This run uses the IHP SG13G2 PDK with a modified .lib file. The gates' delay, capacitance and power values were changed, so the results differ from those of the original IHP SG13G2. The other PDK files (.lef, .gds, wire RC) are unchanged.

[config.mk]
export PLATFORM = ihp-sg13g2
export DESIGN_NAME = pc_sequencer
export DESIGN_NICKNAME = d
export VERILOG_FILES = /design/src/rtl/pc_seq_pkg.sv /design/src/rtl/return_addr_stack.sv /design/src/rtl/pc_sequencer.sv
export SDC_FILE = /design/constraint.sdc
export NUM_CORES = 1
export LEC_CHECK = 0
export BUFFER_PORTS_ARGS = -buffer_cell sg13g2_buf_1
export CORE_ASPECT_RATIO = 1.25
export CORE_MARGIN = 20
export CORE_UTILIZATION = 45
export CTS_BUF_LIST = sg13g2_buf_8
export DETAILED_ROUTE_END_ITERATION = 12
export LIB_FILES = /design/modified/sg13g2_stdcell_typ_1p20V_25C.lib
export PLACE_DENSITY = 0.65
export RECOVER_POWER = 100
export SETUP_SLACK_MARGIN = 0.02
export SYNTH_ARGS = -nofsm -noshare
export SYNTH_HDL_FRONTEND = slang
export SYNTH_SLANG_ARGS = --single-unit
[constraint.sdc]
create_clock -name clock -period 1.5 [get_ports clock]
set_input_delay 0.225 -clock clock [delete_from_list [all_inputs] [get_ports clock]]
set_output_delay 0.225 -clock clock [all_outputs]
set_load 0.1 [all_outputs]
[src/rtl/pc_seq_pkg.sv]
// Shared types and the instruction-length table for the PC sequencer.
// Lengths follow the Y86-64 encoding with a configurable immediate size.
package pc_seq_pkg;

    typedef enum logic [3:0] {
        I_HALT  = 4'h0,
        I_NOP   = 4'h1,
        I_RRMOV = 4'h2,
        I_IRMOV = 4'h3,
        I_RMMOV = 4'h4,
        I_MRMOV = 4'h5,
        I_OPQ   = 4'h6,
        I_JXX   = 4'h7,
        I_CALL  = 4'h8,
        I_RET   = 4'h9,
        I_PUSH  = 4'hA,
        I_POP   = 4'hB
    } icode_t;

    typedef enum logic [1:0] {
        ST_RUN,
        ST_HALTED,
        ST_ERROR
    } state_t;

    typedef enum logic [1:0] {
        ERR_NONE,
        ERR_INS,
        ERR_RAS_OVF,
        ERR_RAS_UNF
    } err_code_t;

    // Invalid codes report length 1 so valp stays meaningful for them.
    function automatic int unsigned instr_len(input logic [3:0] icode,
                                              input int unsigned word_bytes);
        case (icode)
            I_HALT, I_NOP, I_RET:          return 1;
            I_RRMOV, I_OPQ, I_PUSH, I_POP: return 2;
            I_IRMOV, I_RMMOV, I_MRMOV:     return 2 + word_bytes;
            I_JXX, I_CALL:                 return 1 + word_bytes;
            default:                       return 1;
        endcase
    endfunction

endpackage

[src/rtl/return_addr_stack.sv]
// LIFO of return addresses; reset empties the stack without clearing storage.
// Callers must not push when full or pop when empty.
module return_addr_stack #(
    parameter int unsigned ADDR_W    = 16,
    parameter int unsigned RAS_DEPTH = 4
) (
    input  logic                               clock,
    input  logic                               reset,
    input  logic                               push,
    input  logic                               pop,
    input  logic [ADDR_W-1:0]                  data_in,
    output logic [ADDR_W-1:0]                  top,
    output logic                               full,
    output logic                               empty,
    output logic [$clog2(RAS_DEPTH+1)-1:0]     count
);

    localparam int unsigned CW = $clog2(RAS_DEPTH + 1);
    localparam int unsigned IW = (RAS_DEPTH > 1) ? $clog2(RAS_DEPTH) : 1;

    logic [ADDR_W-1:0] mem [RAS_DEPTH];
    logic [CW-1:0]     count_q;
    logic [IW-1:0]     top_idx;
    logic [IW-1:0]     push_idx;

    assign full     = (count_q == CW'(RAS_DEPTH));
    assign empty    = (count_q == '0);
    assign count    = count_q;
    assign push_idx = IW'(count_q);
    assign top_idx  = IW'(count_q - 1'b1);
    assign top      = empty ? '0 : mem[top_idx];

    always_ff @(posedge clock) begin
        if (reset) begin
            count_q <= '0;
        end else if (push && !full) begin
            count_q <= count_q + 1'b1;
        end else if (pop && !empty) begin
            count_q <= count_q - 1'b1;
        end
    end

    always_ff @(posedge clock) begin
        if (!reset && push && !full) begin
            mem[push_idx] <= data_in;
        end
    end

endmodule

[src/rtl/pc_sequencer.sv]
// Fetch PC register and next-PC selection with call/ret stack and run/halt/error status.
// Once halted or in error only reset brings the sequencer back.
module pc_sequencer
    import pc_seq_pkg::*;
#(
    parameter int unsigned       ADDR_W     = 16,
    parameter int unsigned       WORD_BYTES = 8,
    parameter int unsigned       RAS_DEPTH  = 4,
    parameter logic [ADDR_W-1:0] RESET_PC   = '0
) (
    input  logic                            clock,
    input  logic                            reset,
    input  logic [3:0]                      icode_input,
    input  logic                            instr_valid,
    input  logic                            stall,
    input  logic                            cond_true,
    input  logic [ADDR_W-1:0]               valc,
    output logic [ADDR_W-1:0]               pc,
    output logic [ADDR_W-1:0]               valp,
    output logic                            halted,
    output logic                            error,
    output logic [1:0]                      err_code,
    output logic [$clog2(RAS_DEPTH+1)-1:0]  ras_count
);

    state_t            state_q, state_d;
    err_code_t         err_q, err_d;
    logic [ADDR_W-1:0] pc_q, pc_d;
    logic              ras_push, ras_pop;
    logic              ras_full, ras_empty;
    logic [ADDR_W-1:0] ras_top;

    assign valp     = pc_q + ADDR_W'(instr_len(icode_input, WORD_BYTES));
    assign pc       = pc_q;
    assign halted   = (state_q == ST_HALTED);
    assign error    = (state_q == ST_ERROR);
    assign err_code = err_q;

    return_addr_stack #(
        .ADDR_W    (ADDR_W),
        .RAS_DEPTH (RAS_DEPTH)
    ) u_ras (
        .clock   (clock),
        .reset   (reset),
        .push    (ras_push),
        .pop     (ras_pop),
        .data_in (valp),
        .top     (ras_top),
        .full    (ras_full),
        .empty   (ras_empty),
        .count   (ras_count)
    );

    always_ff @(posedge clock) begin
        if (reset) begin
            state_q <= ST_RUN;
            err_q   <= ERR_NONE;
            pc_q    <= RESET_PC;
        end else begin
            state_q <= state_d;
            err_q   <= err_d;
            pc_q    <= pc_d;
        end
    end

    always_comb begin
        state_d  = state_q;
        err_d    = err_q;
        pc_d     = pc_q;
        ras_push = 1'b0;
        ras_pop  = 1'b0;
        if (state_q == ST_RUN && instr_valid && !stall) begin
            case (icode_input)
                I_HALT: state_d = ST_HALTED;
                I_JXX:  pc_d = cond_true ? valc : valp;
                I_CALL: begin
                    if (!ras_full) begin
                        ras_push = 1'b1;
                        pc_d     = valc;
                    end else begin
                        state_d = ST_ERROR;
                        err_d   = ERR_RAS_OVF;
                    end
                end
                I_RET: begin
                    if (!ras_empty) begin
                        ras_pop = 1'b1;
                        pc_d    = ras_top;
                    end else begin
                        state_d = ST_ERROR;
                        err_d   = ERR_RAS_UNF;
                    end
                end
                I_NOP, I_RRMOV, I_IRMOV, I_RMMOV, I_MRMOV,
                I_OPQ, I_PUSH, I_POP: pc_d = valp;
                default: begin
                    state_d = ST_ERROR;
                    err_d   = ERR_INS;
                end
            endcase
        end
    end

endmodule

[ihp-sg13g2_excerpts/config.mk]
# Excerpt of ihp-sg13g2/config.mk
# A value set with ?= is a default, which the design's own settings replace.
export DONT_USE_CELLS += \
sg13g2_lgcp_1 \
sg13g2_sighold \
sg13g2_slgcp_1 \
sg13g2_dfrbp_2
export MIN_ROUTING_LAYER    ?= Metal2
export MAX_ROUTING_LAYER    ?= Metal5
[ihp-sg13g2_excerpts/tech.lef]
# Excerpt of ihp-sg13g2/lef/sg13g2_tech.lef
LAYER Metal1
  TYPE ROUTING ;
  DIRECTION HORIZONTAL ;
  PITCH 0.42 ;
  WIDTH 0.16 ;
END Metal1
LAYER Metal2
  TYPE ROUTING ;
  DIRECTION VERTICAL ;
  PITCH 0.48 ;
  WIDTH 0.20 ;
END Metal2
LAYER Metal3
  TYPE ROUTING ;
  DIRECTION HORIZONTAL ;
  PITCH 0.42 ;
  WIDTH 0.20 ;
END Metal3
LAYER Metal4
  TYPE ROUTING ;
  DIRECTION VERTICAL ;
  PITCH 0.48 ;
  WIDTH 0.20 ;
END Metal4
LAYER Metal5
  TYPE ROUTING ;
  DIRECTION HORIZONTAL ;
  PITCH 0.42 ;
  WIDTH 0.20 ;
END Metal5
# Excerpt of ihp-sg13g2/lef/sg13g2_stdcell.lef
SITE CoreSite
  CLASS CORE ;
  SIZE 0.48 BY 3.78 ;
END CoreSite
[ihp-sg13g2_excerpts/setRC.tcl]
# Excerpt of ihp-sg13g2/setRC.tcl
# Resistance in kohm and capacitance in pF, per um of wire. Final timing uses extracted values instead.
set_layer_rc -layer Metal2 -resistance 2.53519E-03 -capacitance 1.69121E-04
set_layer_rc -layer Metal3 -resistance 1.54329E-03 -capacitance 1.82832E-04
set_layer_rc -layer Metal4 -resistance 6.31424E-04 -capacitance 1.66454E-04
set_layer_rc -layer Metal5 -resistance 6.84051E-04 -capacitance 8.57431E-05
set_wire_rc -signal -resistance 2.07259E-03 -capacitance 1.73072E-04
set_wire_rc -clock -resistance 2.48603E-03 -capacitance 1.44812E-04
[ihp-sg13g2_excerpts/modified/cells.lib]
/* modified .lib: these are not the original PDK's values */
/* An excerpt, not the whole library; the values are the modified ones that the flow read. Cells:
   for some kinds of gate, the type with the most instances after synthesis of run 1. Some cells of
   the worst setup path after synthesis of run 1 are included. Delay tables are given for some arcs
   of that path, cut to the rows and columns near its slews and loads. Of an arc's conditions, only
   those that set its delay on the path are kept. Further tables are examples, with their first few
   index points only. Everything else is left out. */
/* /design/modified/sg13g2_stdcell_typ_1p20V_25C.lib (modified) */
library (sg13g2_stdcell_typ_1p20V_25C) {
  delay_model : table_lookup;
  capacitive_load_unit (1,pf);
  leakage_power_unit : "1pW";
  time_unit : "1ns";
  voltage_unit : "1V";
  nom_voltage : 1.2;
  power_lut_template (POWER_7x7ds1) {
    variable_1 : input_transition_time;
    variable_2 : total_output_net_capacitance;
  }
  lu_table_template (TIMING_DELAY_7x7ds1) {
    variable_1 : input_net_transition;
    variable_2 : total_output_net_capacitance;
  }
  power_lut_template (passive_POWER_7x1ds1) {
    variable_1 : input_transition_time;
  }
  cell (sg13g2_a21oi_1) {
    area : 9.072;
    cell_leakage_power : 331.983;
    pin (Y) {
      direction : "output";
      function : "!((A1*A2)+B1)";
      timing () {
        related_pin : "A2";
        timing_sense : negative_unate;
        timing_type : combinational;
        cell_fall (TIMING_DELAY_7x7ds1) {
          index_1 ("0.0966, 0.174");
          index_2 ("0.001, 0.0234, 0.039");
          values ( \
            "0.0768767, 0.186118, 0.254531", \
            "0.0969433, 0.220398, 0.291566" \
          );
        }
      }
    }
    pin (A1) {
      direction : "input";
      capacitance : 0.00217002;
    }
    pin (A2) {
      direction : "input";
      capacitance : 0.00219563;
    }
    pin (B1) {
      direction : "input";
      capacitance : 0.00207237;
    }
  }
  cell (sg13g2_a221oi_1) {
    area : 14.5152;
    pin (Y) {
      direction : "output";
      function : "!((A1*A2)+(B1*B2)+C1)";
      timing () {
        related_pin : "B1";
        timing_sense : negative_unate;
        timing_type : combinational;
        when : "(A1 * !A2 * B2 * !C1)";
        cell_rise (TIMING_DELAY_7x7ds1) {
          index_1 ("0.0186, 0.0966, 0.174");
          index_2 ("0.001, 0.0234, 0.039");
          values ( \
            "0.101162, 0.314006, 0.459814", \
            "0.129431, 0.345507, 0.491948", \
            "0.150081, 0.373032, 0.519841" \
          );
        }
      }
    }
    pin (A1) {
      direction : "input";
      capacitance : 0.00213592;
    }
    pin (A2) {
      direction : "input";
      capacitance : 0.00216178;
    }
    pin (B1) {
      direction : "input";
      capacitance : 0.00210566;
    }
    pin (B2) {
      direction : "input";
      capacitance : 0.00217482;
    }
    pin (C1) {
      direction : "input";
      capacitance : 0.00205625;
    }
  }
  cell (sg13g2_and2_1) {
    area : 9.072;
    cell_leakage_power : 293.109;
    pin (X) {
      direction : "output";
      function : "(A*B)";
      timing () {
        related_pin : "A";
        timing_sense : positive_unate;
        timing_type : combinational;
        cell_rise (TIMING_DELAY_7x7ds1) {
          index_1 ("0.0186, 0.0966, 0.174");
          index_2 ("0.001, 0.0234, 0.039");
          values ( \
            "0.052375, 0.106715, 0.14124", \
            "0.0778049, 0.132914, 0.167379", \
            "0.0944927, 0.150254, 0.184898" \
          );
        }
      }
    }
    pin (A) {
      direction : "input";
      capacitance : 0.00180522;
    }
    pin (B) {
      direction : "input";
      capacitance : 0.00180065;
    }
  }
  cell (sg13g2_buf_1) {
    area : 7.2576;
    cell_leakage_power : 289.031;
    pin (X) {
      direction : "output";
      function : "A";
      timing () {
        related_pin : "A";
        timing_sense : positive_unate;
        timing_type : combinational;
        cell_rise (TIMING_DELAY_7x7ds1) {
          index_1 ("0.3294, 0.6408, 1.263");
          index_2 ("0.001, 0.0234");
          values ( \
            "0.184742, 0.281759", \
            "0.239158, 0.346121", \
            "0.312418, 0.438089" \
          );
        }
      }
    }
    pin (A) {
      direction : "input";
      capacitance : 0.00215022;
    }
  }
  cell (sg13g2_buf_2) {
    area : 9.072;
    pin (X) {
      direction : "output";
      function : "A";
      timing () {
        related_pin : "A";
        timing_sense : positive_unate;
        timing_type : combinational;
        cell_rise (TIMING_DELAY_7x7ds1) {
          index_1 ("0.0186, 0.0966, 0.174, 0.3294");
          index_2 ("0.001, 0.0468, 0.078, 0.1296");
          values ( \
            "0.0779349, 0.175421, 0.236254, 0.336266", \
            "0.129977, 0.228965, 0.289732, 0.389674", \
            "0.163649, 0.264696, 0.325556, 0.425622", \
            "0.212381, 0.319307, 0.379175, 0.478659" \
          );
        }
      }
    }
    pin (A) {
      direction : "input";
      capacitance : 0.0024883;
    }
  }
  cell (sg13g2_dfrbpq_1) {
    area : 48.9888;
    cell_leakage_power : 888.298;
    pin (Q) {
      direction : "output";
      function : "IQ";
      timing () {
        related_pin : "CLK";
        timing_sense : non_unate;
        timing_type : rising_edge;
        cell_rise (TIMING_DELAY_7x7ds1) {
          index_1 ("0.0186, 0.0966");
          index_2 ("0.0648, 0.108, 0.18");
          values ( \
            "0.383886, 0.520164, 0.747226", \
            "0.427096, 0.563464, 0.790671" \
          );
        }
      }
    }
    pin (CLK) {
      direction : "input";
      capacitance : 0.00224344;
      internal_power () {
        rise_power (passive_POWER_7x1ds1) {
          index_1 ("0.0186, 0.0966");
          values ( \
            "0.0161283, 0.0155643" \
          );
        }
      }
    }
    pin (D) {
      direction : "input";
      capacitance : 0.00114989;
    }
    pin (RESET_B) {
      direction : "input";
      capacitance : 0.00412019;
    }
    ff (IQ,IQN) {
      clear : "RESET_B'";
      clocked_on : "CLK";
      next_state : "D";
    }
  }
  cell (sg13g2_inv_1) {
    area : 5.4432;
    cell_leakage_power : 141.127;
    pin (Y) {
      direction : "output";
      function : "!(A)";
      timing () {
        related_pin : "A";
        timing_sense : negative_unate;
        timing_type : combinational;
        cell_rise (TIMING_DELAY_7x7ds1) {
          index_1 ("0.0186, 0.0966");
          index_2 ("0.001, 0.0234, 0.039");
          values ( \
            "0.0158348, 0.0653706, 0.0986655", \
            "0.0306717, 0.0980818, 0.132703" \
          );
        }
      }
    }
    pin (A) {
      direction : "input";
      capacitance : 0.00312552;
    }
  }
  cell (sg13g2_mux4_1) {
    area : 38.1024;
    cell_leakage_power : 948.549;
    pin (X) {
      direction : "output";
      function : "(A0*(!S0*!S1))+(A1*(S0*!S1))+(A2*(!S0*S1))+(A3*(S0*S1))";
      timing () {
        related_pin : "S0";
        timing_sense : negative_unate;
        timing_type : combinational;
        when : "(A2 * !A3 * S1)";
        cell_fall (TIMING_DELAY_7x7ds1) {
          index_1 ("0.0966, 0.174");
          index_2 ("0.001, 0.0234");
          values ( \
            "0.213329, 0.28686", \
            "0.236313, 0.309764" \
          );
        }
      }
    }
    pin (A0) {
      direction : "input";
      capacitance : 0.00286587;
    }
    pin (A1) {
      direction : "input";
      capacitance : 0.00284253;
    }
    pin (A2) {
      direction : "input";
      capacitance : 0.00286448;
    }
    pin (A3) {
      direction : "input";
      capacitance : 0.00292809;
    }
    pin (S0) {
      direction : "input";
      capacitance : 0.00849624;
    }
    pin (S1) {
      direction : "input";
      capacitance : 0.00516859;
    }
  }
  cell (sg13g2_nand2_1) {
    area : 7.2576;
    cell_leakage_power : 178.74;
    pin (Y) {
      direction : "output";
      function : "!(A*B)";
      timing () {
        related_pin : "A";
        timing_sense : negative_unate;
        timing_type : combinational;
        cell_rise (TIMING_DELAY_7x7ds1) {
          index_1 ("0.0186, 0.0966");
          index_2 ("0.001, 0.0234");
          values ( \
            "0.01772, 0.067751", \
            "0.0340904, 0.10102" \
          );
        }
      }
      internal_power () {
        related_pin : "B";
        rise_power (POWER_7x7ds1) {
          index_1 ("0.0186, 0.0966, 0.174");
          index_2 ("0.001, 0.0234");
          values ( \
            "0.00303068, 0.0032599", \
            "0.00279366, 0.0030484", \
            "0.00297441, 0.00295259" \
          );
        }
      }
    }
    pin (A) {
      direction : "input";
      capacitance : 0.00288593;
    }
    pin (B) {
      direction : "input";
      capacitance : 0.00297812;
    }
  }
  cell (sg13g2_nor2_1) {
    area : 7.2576;
    cell_leakage_power : 172.481;
    pin (Y) {
      direction : "output";
      function : "!(A+B)";
      timing () {
        related_pin : "A";
        timing_sense : negative_unate;
        timing_type : combinational;
        cell_rise (TIMING_DELAY_7x7ds1) {
          index_1 ("0.0186, 0.0966");
          index_2 ("0.001, 0.0234");
          values ( \
            "0.030622, 0.126229", \
            "0.0478957, 0.148949" \
          );
        }
      }
    }
    pin (A) {
      direction : "input";
      capacitance : 0.00218929;
    }
    pin (B) {
      direction : "input";
      capacitance : 0.00210172;
    }
  }
  cell (sg13g2_o21ai_1) {
    area : 9.072;
    cell_leakage_power : 291.272;
    pin (Y) {
      direction : "output";
      function : "!((A1+A2)*B1)";
      timing () {
        related_pin : "A1";
        timing_sense : negative_unate;
        timing_type : combinational;
        cell_rise (TIMING_DELAY_7x7ds1) {
          index_1 ("0.0186, 0.0966");
          index_2 ("0.001, 0.0234, 0.039");
          values ( \
            "0.0574837, 0.192319, 0.284646", \
            "0.0819995, 0.220188, 0.312758" \
          );
        }
      }
      internal_power () {
        related_pin : "B1";
        rise_power (POWER_7x7ds1) {
          index_1 ("0.0186, 0.0966, 0.174");
          index_2 ("0.001, 0.0234");
          values ( \
            "0.00184697, 0.00240706", \
            "0.00167971, 0.00214965", \
            "0.00184142, 0.00199189" \
          );
        }
      }
    }
    pin (A1) {
      direction : "input";
      capacitance : 0.00323669;
    }
    pin (A2) {
      direction : "input";
      capacitance : 0.00320698;
    }
    pin (B1) {
      direction : "input";
      capacitance : 0.00308124;
    }
  }
  cell (sg13g2_or3_1) {
    area : 12.7008;
    cell_leakage_power : 246.284;
    pin (X) {
      direction : "output";
      function : "(A+B+C)";
      timing () {
        related_pin : "A";
        timing_sense : positive_unate;
        timing_type : combinational;
        cell_rise (TIMING_DELAY_7x7ds1) {
          index_1 ("0.0186, 0.0966");
          index_2 ("0.001, 0.0234, 0.039");
          values ( \
            "0.0645564, 0.132197, 0.175907", \
            "0.105442, 0.173477, 0.217147" \
          );
        }
      }
    }
    pin (A) {
      direction : "input";
      capacitance : 0.00210133;
    }
    pin (B) {
      direction : "input";
      capacitance : 0.00204738;
    }
    pin (C) {
      direction : "input";
      capacitance : 0.00194649;
    }
  }
  cell (sg13g2_tiehi) {
    area : 7.2576;
    cell_leakage_power : 168.972;
    pin (L_HI) {
      direction : "output";
      function : "1";
    }
  }
  cell (sg13g2_xor2_1) {
    area : 14.5152;
    cell_leakage_power : 255.047;
    pin (X) {
      direction : "output";
      function : "(A^B)";
      timing () {
        related_pin : "A";
        timing_sense : non_unate;
        timing_type : combinational;
        cell_rise (TIMING_DELAY_7x7ds1) {
          index_1 ("0.0186, 0.0966, 0.174");
          index_2 ("0.001, 0.0234, 0.039");
          values ( \
            "0.0640116, 0.207827, 0.306326", \
            "0.0952002, 0.243906, 0.342725", \
            "0.114287, 0.274277, 0.373923" \
          );
        }
      }
    }
    pin (A) {
      direction : "input";
      capacitance : 0.00430895;
    }
    pin (B) {
      direction : "input";
      capacitance : 0.00385171;
    }
  }
}
The following results are with the modified .lib, not the original.
### The excerpt's cells in the synthesized netlist of run 1

Cells by type:

| cell | number | total area (um^2) |
|---|---|---|
| o21ai_1 | 96 | 870.9 |
| nand2_1 | 92 | 667.7 |
| dfrbpq_1 | 87 | 4262.0 |
| inv_1 | 36 | 196.0 |
| buf_1 | 25 | 181.4 |
| nor2_1 | 25 | 181.4 |
| a21oi_1 | 19 | 172.4 |
| buf_2 | 18 | 163.3 |
| mux4_1 | 16 | 609.6 |
| a221oi_1 | 13 | 188.7 |
| xor2_1 | 10 | 145.2 |
| and2_1 | 10 | 90.7 |
| or3_1 | 3 | 38.1 |
| tiehi | 1 | 7.3 |
| types not in the excerpt (19) | 119 | 1383.8 |
| all cells | 570 | 9158.5 |

### Worst setup path after synthesis of run 1, arc by arc

OpenSTA, ideal clock, no wires.

| launch | value |
|---|---|
| kind | flip-flop to flip-flop |
| clock arrival at the launching flip-flop | 0.0000 ns |

Arcs:

| cell | timing arc | edges | input transition (ns) | output load (pF) | arc delay (ns) | output arrival (ns) |
|---|---|---|---|---|---|---|
| dfrbpq_1 | CLK -> Q | rise -> rise | 0.0000 | 0.1022 | 0.4915 | 0.4915 |
| buf_1 | A -> X | rise -> rise | 0.4776 | 0.0098 | 0.2505 | 0.7420 |
| buf_2 | A -> X | rise -> rise | 0.0866 | 0.0692 | 0.2656 | 1.0076 |
| buf_2 | A -> X | rise -> rise | 0.2077 | 0.0549 | 0.2923 | 1.3000 |
| mux4_1 | S0 -> X | rise -> fall | 0.1698 | 0.0021 | 0.2387 | 1.5387 |
| a221oi_1 | B1 -> Y | fall -> rise | 0.0368 | 0.0022 | 0.1195 | 1.6582 |
| a21oi_1 | A2 -> Y | rise -> fall | 0.1059 | 0.0012 | 0.0801 | 1.7382 |

| at the end point | value |
|---|---|
| data arrival time | 1.7382 ns |
| data required time | 1.3484 ns |
| path slack | -0.3898 ns |

The following results are with the modified .lib, not the original.
==> results of run 1 <==
[how the worst max path moves through the flow]
| stage | from | to | depth (start not counted) |
|---|---|---|---|
| after global routing | pc[3]$_SDFFE_PP0P_ | valp[7] | 8 |
| after floorplan | icode_input[1] | valp[15] | 9 |
| after CTS | pc[3]$_SDFFE_PP0P_ | valp[6] | 8 |
| after detailed placement | icode_input[1] | u_ras.mem[0][13]$_DFFE_PP_ | 8 |
| final | icode_input[2] | valp[7] | 10 |
| after global placement | icode_input[1] | valp[15] | 8 |
[cell type report]
type                       instances  share of cell area, %
clock buffer                      17                  3.370
timing repair buffer             193                  17.37
multi-input combinational        394                  35.31
clock inverter                    15                 0.6863
tie                               87                  5.307
inverter                          36                  1.952
sequential                        87                  36.01
[routing by layer]
metal / track usage, % / up-vias / wire length, microns
Metal1: - / 2480 / -
Metal2: 22.55 / 2146 / 10900
Metal3: 12.49 / 207 / 8418
Metal4: 0.1244 / 2 / 1193
Metal5: 0 / - / 6
[flip-flops by register name (all words and copies together), names as in the netlist]
signal / count
pc: 16
u_ras.mem: 64
u_ras.count: 3
err_code: 2
state_q: 2
[per-stage QoR]
stage	setup TNS, ns	setup WS, ns	instances	instance area (sq um)
after floorplan	-0.9596	-0.1593	656	9912
after global placement	-15.89	-0.2700	780	11150
after detailed placement	-24.72	-0.3792	780	11150
after CTS	-3.583	-0.2661	833	11940
after global routing	-8.987	-0.4181	829	11900
final	-3.466	-0.2744	829	11900
[worst max-delay path, stage by stage]
cell      delay [ns]
buf_1           0.17
nor2b_1         0.12
nor2_2          0.03
a221oi_1        0.18
buf_2           0.20
buf_2           0.13
o21ai_1         0.08
xor2_1          0.20
inv_2           0.07
buf_16          0.13
[placed cells by master, fill, tap and decap left out, types with 9 or more instances in the layout]
| master | netlist | final |
|---|---|---|
| dfrbpq_2 | 0 | 12 |
| a22oi_1 | 16 | 16 |
| nand3_1 | 9 | 9 |
| inv_2 | 0 | 11 |
| xor2_1 | 10 | 10 |
| tiehi | 1 | 87 |
| a21oi_1 | 19 | 18 |
| nor2_1 | 25 | 23 |
| buf_1 | 25 | 122 |
| dfrbpq_1 | 87 | 75 |
| and2_1 | 10 | 9 |
| buf_8 | 5 | 33 |
| nand2_1 | 92 | 91 |
| o21ai_1 | 96 | 96 |
| nor2b_1 | 15 | 14 |
| mux4_1 | 16 | 16 |
| inv_1 | 36 | 37 |
| buf_4 | 4 | 16 |
| nand2b_1 | 13 | 12 |
| buf_2 | 18 | 33 |
| a221oi_1 | 13 | 13 |
| nand4_1 | 9 | 9 |
[what timing repair did]
action | in CTS | in global routing
pin swaps | 17 | 11
gates resized for setup | 18 | 16
setup buffers | 21 | 4
endpoints found under the setup margin | 48 | 65
[where the power goes]
group          switching [uW]  internal [uW]
clock                     579           1210
combinational             384            299
sequential               22.4           4650
total                     985           6160
[kinds of logic after synthesis]
group | Yosys count
and+or+nand+nor | 209
AOI/OAI and AO/OA | 150
buffers and inverters | 88
DFF | 87
muxes | 20
xor gates and xnor gates | 15
other | 1
==> out/qor.txt, run 1 <==
number of buffers created by CTS: 17
layout cell share with drive strength beyond 1: 14.96%
hold slack: 0.1817 ns
Slew Limit Headroom: 76.06%
Via density: 5.832
CTS Sinks: 87
1st-pass router iterations: 4
cell taking the most area after synthesis: dfrbpq_1
HPWL Detailed: 16340 microns
post-route setup slack: -0.2744 ns
vias in the first global route: 4804
simple-gate share of the synthesized area: 19.55%
hold_sp: stall
Avg WL per Cell: 24.74 microns
largest net degree at the start of global routing: 17
Critical Path RT: 1.27 ns
grt total ovfl: 0
Synth cell types: 33
Worst Hold End: state_q[0]$_SDFFE_PP0P_
RSZ-0062 raised after global routing: yes
Max Cap Violations: 0
Post-synth top cells: 96 x o21ai_1, 92 x nand2_1, 87 x dfrbpq_1
DIE WIDTH: 167.6 microns
Critical Setup Path Class: in -> out
CP startpoint kind: input port
initial antenna violation count: 0
Setup Skew: 0.003937 ns
YS warnings: 1
die height: 199.5 microns
Setup violations, final: 35
first-pass GRT wire length: 32070 microns
die area: 33440 sq um
largest family of logic cells by synthesized area: simple AND/OR/NAND/NOR gates
failing checks: fanout limit, setup timing
Mapped Cells: 570
CTS tree: done
WL final: 20510 microns
antenna fix cells: 0
post-route ant nets: 0
Seq cells post-synth: 87
NumNets Final: 841
max-fanout violation count: 1
Root Driver: buf_8
hold depth: 5
Multi-input gate area: 4200 sq um
IO Count: 64
dominant synthesized flop cell: dfrbpq_1
DR iter-0 viols: 338
GRT Util Overall: 8.463%
fin crit share: 118.3%
Pins Over Slew Limit: 0
Mapped Area: 9159 sq um
worst slew pin tran: 0.6002 ns
Remaining DRCs: 0
fmax: 0.5636 GHz
Seq/Total Area, Yosys: 46.54%
Final Hold Viols: 0
top cells by area, synth: dfrbpq_1 47%, o21ai_1 9.5%, nand2_1 7.3%
Setup crit end kind: output port
power per cell area: 600.8 nW/um^2
Register Area: 4284 sq um
Crit Path Max Fanout: 7
Worst IR Drop VDD: 7432 uV
setup slack, reg-to-reg: -0.02 ns
Final Power: 7148 uW
initial core utilization: 46.46%
XOR/XNOR Fraction of Synth Area: 2.377%
leakage power: 1.516 uW
Hold Path Class: in -> reg
Reg2Reg Depth: 7
IO Port Bufs: 63
status: finished, violations left
count leader, synth: o21ai_1
Arr. time, crit path: 1.55 ns
routability cong.: 0.4928
mean post-synth cell area: 16.07 sq um
Cell Rows: 41
worst r2r src: u_ras.count[0]$_SDFFE_PP0P_
synth-to-layout area growth: 29.89%
Yosys top cell area share: 46.54%
proportion of synthesized area in mux cells: 7.449%
Worst-Skew Late Latency: 0.33 ns
H-tree lvl count: 4
final core utilization: 60.35%
fin crit period: 1.774 ns
Bufs on Longest Clock Path: 2
via count: 4835
# fillers: 1071
Post-CTS Hold Fix Bufs: 0
TAP cells: 0
post-synthesis compound-gate area fraction: 16.18%
Core Footprint: 19710 sq um
FF-to-FF End: u_ras.mem[0][9]$_DFFE_PP_
Reg clk slew, reported paths: 0.05 ns
No activity file was read; power rests on OpenSTA's default activity.
==> run 2: changes to the inputs <==
--- a/config.mk
+++ b/config.mk
@@ -6,13 +6,15 @@
 export NUM_CORES = 1
 export LEC_CHECK = 0
 export BUFFER_PORTS_ARGS = -buffer_cell sg13g2_buf_1
+export CELL_PAD_IN_SITES_DETAIL_PLACEMENT = 1
+export CELL_PAD_IN_SITES_GLOBAL_PLACEMENT = 2
 export CORE_ASPECT_RATIO = 1.25
 export CORE_MARGIN = 20
-export CORE_UTILIZATION = 45
+export CORE_UTILIZATION = 36
 export CTS_BUF_LIST = sg13g2_buf_8
 export DETAILED_ROUTE_END_ITERATION = 12
 export LIB_FILES = /design/modified/sg13g2_stdcell_typ_1p20V_25C.lib
-export PLACE_DENSITY = 0.65
+export PLACE_DENSITY = 0.76
 export RECOVER_POWER = 100
 export SETUP_SLACK_MARGIN = 0.02
 export SYNTH_ARGS = -nofsm -noshare
The following results are with the modified .lib, not the original.
==> run 2 against run 1 <==
  * The run still ends with fanout limit, setup timing unresolved
  * Sequential power is essentially flat
  * Clock-buffer cell count unchanged
  * Via count up 0.66%
  * Final cell count up 2.4%
  * Design area rose by 3.9%
  * Clock power increased by 3%
  * First-iteration DRC count fell by 43%
  * Routed wire length rose by 13%
  * Core utilization down 10 points
  * Setup slack worse by 0.018 ns
  * Critical path type is now reg -> out
  * Largest cell class unchanged
==> out/qor.txt, run 2 (synthesized netlist as in run 1, its figures left out) <==
status: finished, violations left
failing checks: fanout limit, setup timing
leakage power: 2.120 uW (+40%)
Avg WL per Cell: 27.36 microns (+11%)
Setup crit end kind: output port
Post-CTS Hold Fix Bufs: 0 (unchanged)
DR iter-0 viols: 191 (-43%)
fin crit share: 119.5% (+1.2 points)
TAP cells: 0 (unchanged)
Setup violations, final: 15 (-57%)
first-pass GRT wire length: 35780 microns (+12%)
dpl cells: 794 (+1.8%)
CTS Sinks: 87 (unchanged)
Bufs on Longest Clock Path: 2 (unchanged)
RSZ-0062 raised after global routing: yes
post-route setup slack: -0.2928 ns (-0.01836 ns)
synth-to-layout area growth: 34.92%
IO Count: 64 (unchanged)
Critical Setup Path Class: reg -> out
Root Driver: buf_8
via count: 4867 (+0.66%)
Crit Path Max Fanout: 6 (-1)
routability cong.: 0.4973 (+0.91%)
worst slew pin tran: 0.6013 ns (+0.001110 ns)
Reg clk slew, reported paths: 0.05 ns (about the same)
WL final: 23230 microns (+13%)
Fin Setup TNS: -3.053 ns (+0.4126 ns)
DIE WIDTH: 182.7 microns (+9.0%)
vias in the first global route: 5158 (+7.4%)
GRT Util Overall: 7.853% (-0.61 points)
largest net degree at the start of global routing: 17 (unchanged)
Pins Over Slew Limit: 0 (unchanged)
Remaining DRCs: 0 (unchanged)
CP startpoint kind: flop
1st-pass router iterations: 4 (unchanged)
Layout Cells excl Fill: 849 (+2.4%)
Arr. time, crit path: 1.57 ns (+0.02 ns)
DP Area: 11390 sq um (+2.1%)
CTS tree: done
Core Footprint: 24700 sq um (+25%)
Critical Path RT: 1.27 ns (about the same)
max-fanout violation count: 1 (unchanged)
fin crit period: 1.793 ns (+0.01836 ns)
antenna fix cells: 0 (unchanged)
Setup Skew: 0.004797 ns (+0.0008594 ns)
Worst IR Drop VDD: 11280 uV (+52%)
IO Port Bufs: 63 (unchanged)
Cell Rows: 46 (+12%)
NumNets Final: 861 (+2.4%)
fmax: 0.5578 GHz (-1.0%)
die area: 39880 sq um (+19%)
most frequent cells in the layout: 124 x buf_1, 96 x o21ai_1, 90 x nand2_1
Via density: 5.733 (-1.7%)
Final Hold Viols: 0 (unchanged)
leading cell type in the layout, fill and taps excluded: buf_1
H-tree lvl count: 4 (unchanged)
initial antenna violation count: 0 (unchanged)
power per cell area: 586.9 nW/um^2 (-2.3%)
# fillers: 1726 (+61%)
layout cell share with drive strength beyond 1: 16.84% (+1.9 points)
grt total ovfl: 0 (unchanged)
Most flops, register: u_ras.mem
number of flip-flops in the largest register: 64 (unchanged)
number of buffers created by CTS: 17 (unchanged)
Hold Path Class: in -> reg
die height: 218.3 microns (+9.4%)
Design Area, Final: 12360 sq um (+3.9%)
Final Power: 7253 uW (+1.5%)
HPWL Detailed: 18460 microns (+13%)
Max Cap Violations: 0 (unchanged)
post-route ant nets: 0 (unchanged)
initial core utilization: 37.07% (-9.4 points)
Worst-Skew Late Latency: 0.33 ns (about the same)
Slew Limit Headroom: 76.02% (about the same)
[run 2: changes by cell type in the layout (fill, tap and decap cells not counted), moves of 2 or more]
cell and change:
a21oi_1 -2, a21oi_2 +2, buf_1 +2, buf_16 +5, buf_2 +6, buf_8 +7
[run 2: worst paths after layout]
check / start / to / slack [ns] / depth (start not counted)
max: pc[4]$_SDFFE_PP0P_ / valp[6] / -0.29 / 8
min: stall / state_q[0]$_SDFFE_PP0P_ / 0.17 / 5
min reg2reg: u_ras.mem[1][6]$_DFFE_PP_ / u_ras.mem[1][6]$_DFFE_PP_ / 0.30 / 2
max reg2reg: pc[4]$_SDFFE_PP0P_ / u_ras.mem[3][13]$_DFFE_PP_ / 0.01 / 9
[run 2: final cells by class]
class / count / area [sq um] / share of cell area [%]
timing repair buffer: 213 / 2527 / 20.45
clock buffer: 17 / 401.0 / 3.245
multi-input combinational: 394 / 4204 / 34.02
sequential: 87 / 4284 / 34.66
inverter: 36 / 228.6 / 1.850
clock inverter: 15 / 81.65 / 0.6607
tie: 87 / 631.4 / 5.109
[run 2: repair_timing]
item,4_1_cts,5_1_grt
pin swaps,20,24
setup buffers,27,20
gates resized for setup,28,23
setup endpoints to repair,20,63
[run 2: routing by layer]
layer	up-vias	track usage, %	routed length [microns]
Metal1	2520	-	-
Metal2	2245	20.56	12840
Metal3	102	11.77	9707
Metal4	0	0.08963	685
Metal5	-	0	0
[run 2: worst max-delay path, stage by stage, from the launching register on]
cell and delay, ns:
dfrbpq_2 0.25, nand2_2 0.04, a221oi_1 0.10, buf_4 0.23, buf_8 0.14, o21ai_1 0.08
xor2_1 0.20, inv_2 0.05, buf_8 0.15
[run 2: metrics by stage]
stage	utilization [%]	hold WS (ns)	worst slack [ns]
floorplan	-	0.2745	-0.1593
global placement	46.09	0.2830	-0.3341
detailed placement	46.09	0.2896	-0.3443
CTS	49.65	0.1588	-0.2945
global route	50.02	0.1932	-0.4313
finish	50.02	0.1734	-0.2928
[run 2: power breakdown]
part | internal, uW | total [uW] | switching (uW)
registers | 4650 | 4670 | 19.6
logic | 337 | 745 | 407
clock network | 1220 | 1840 | 624
total | 6200 | 7250 | 1050
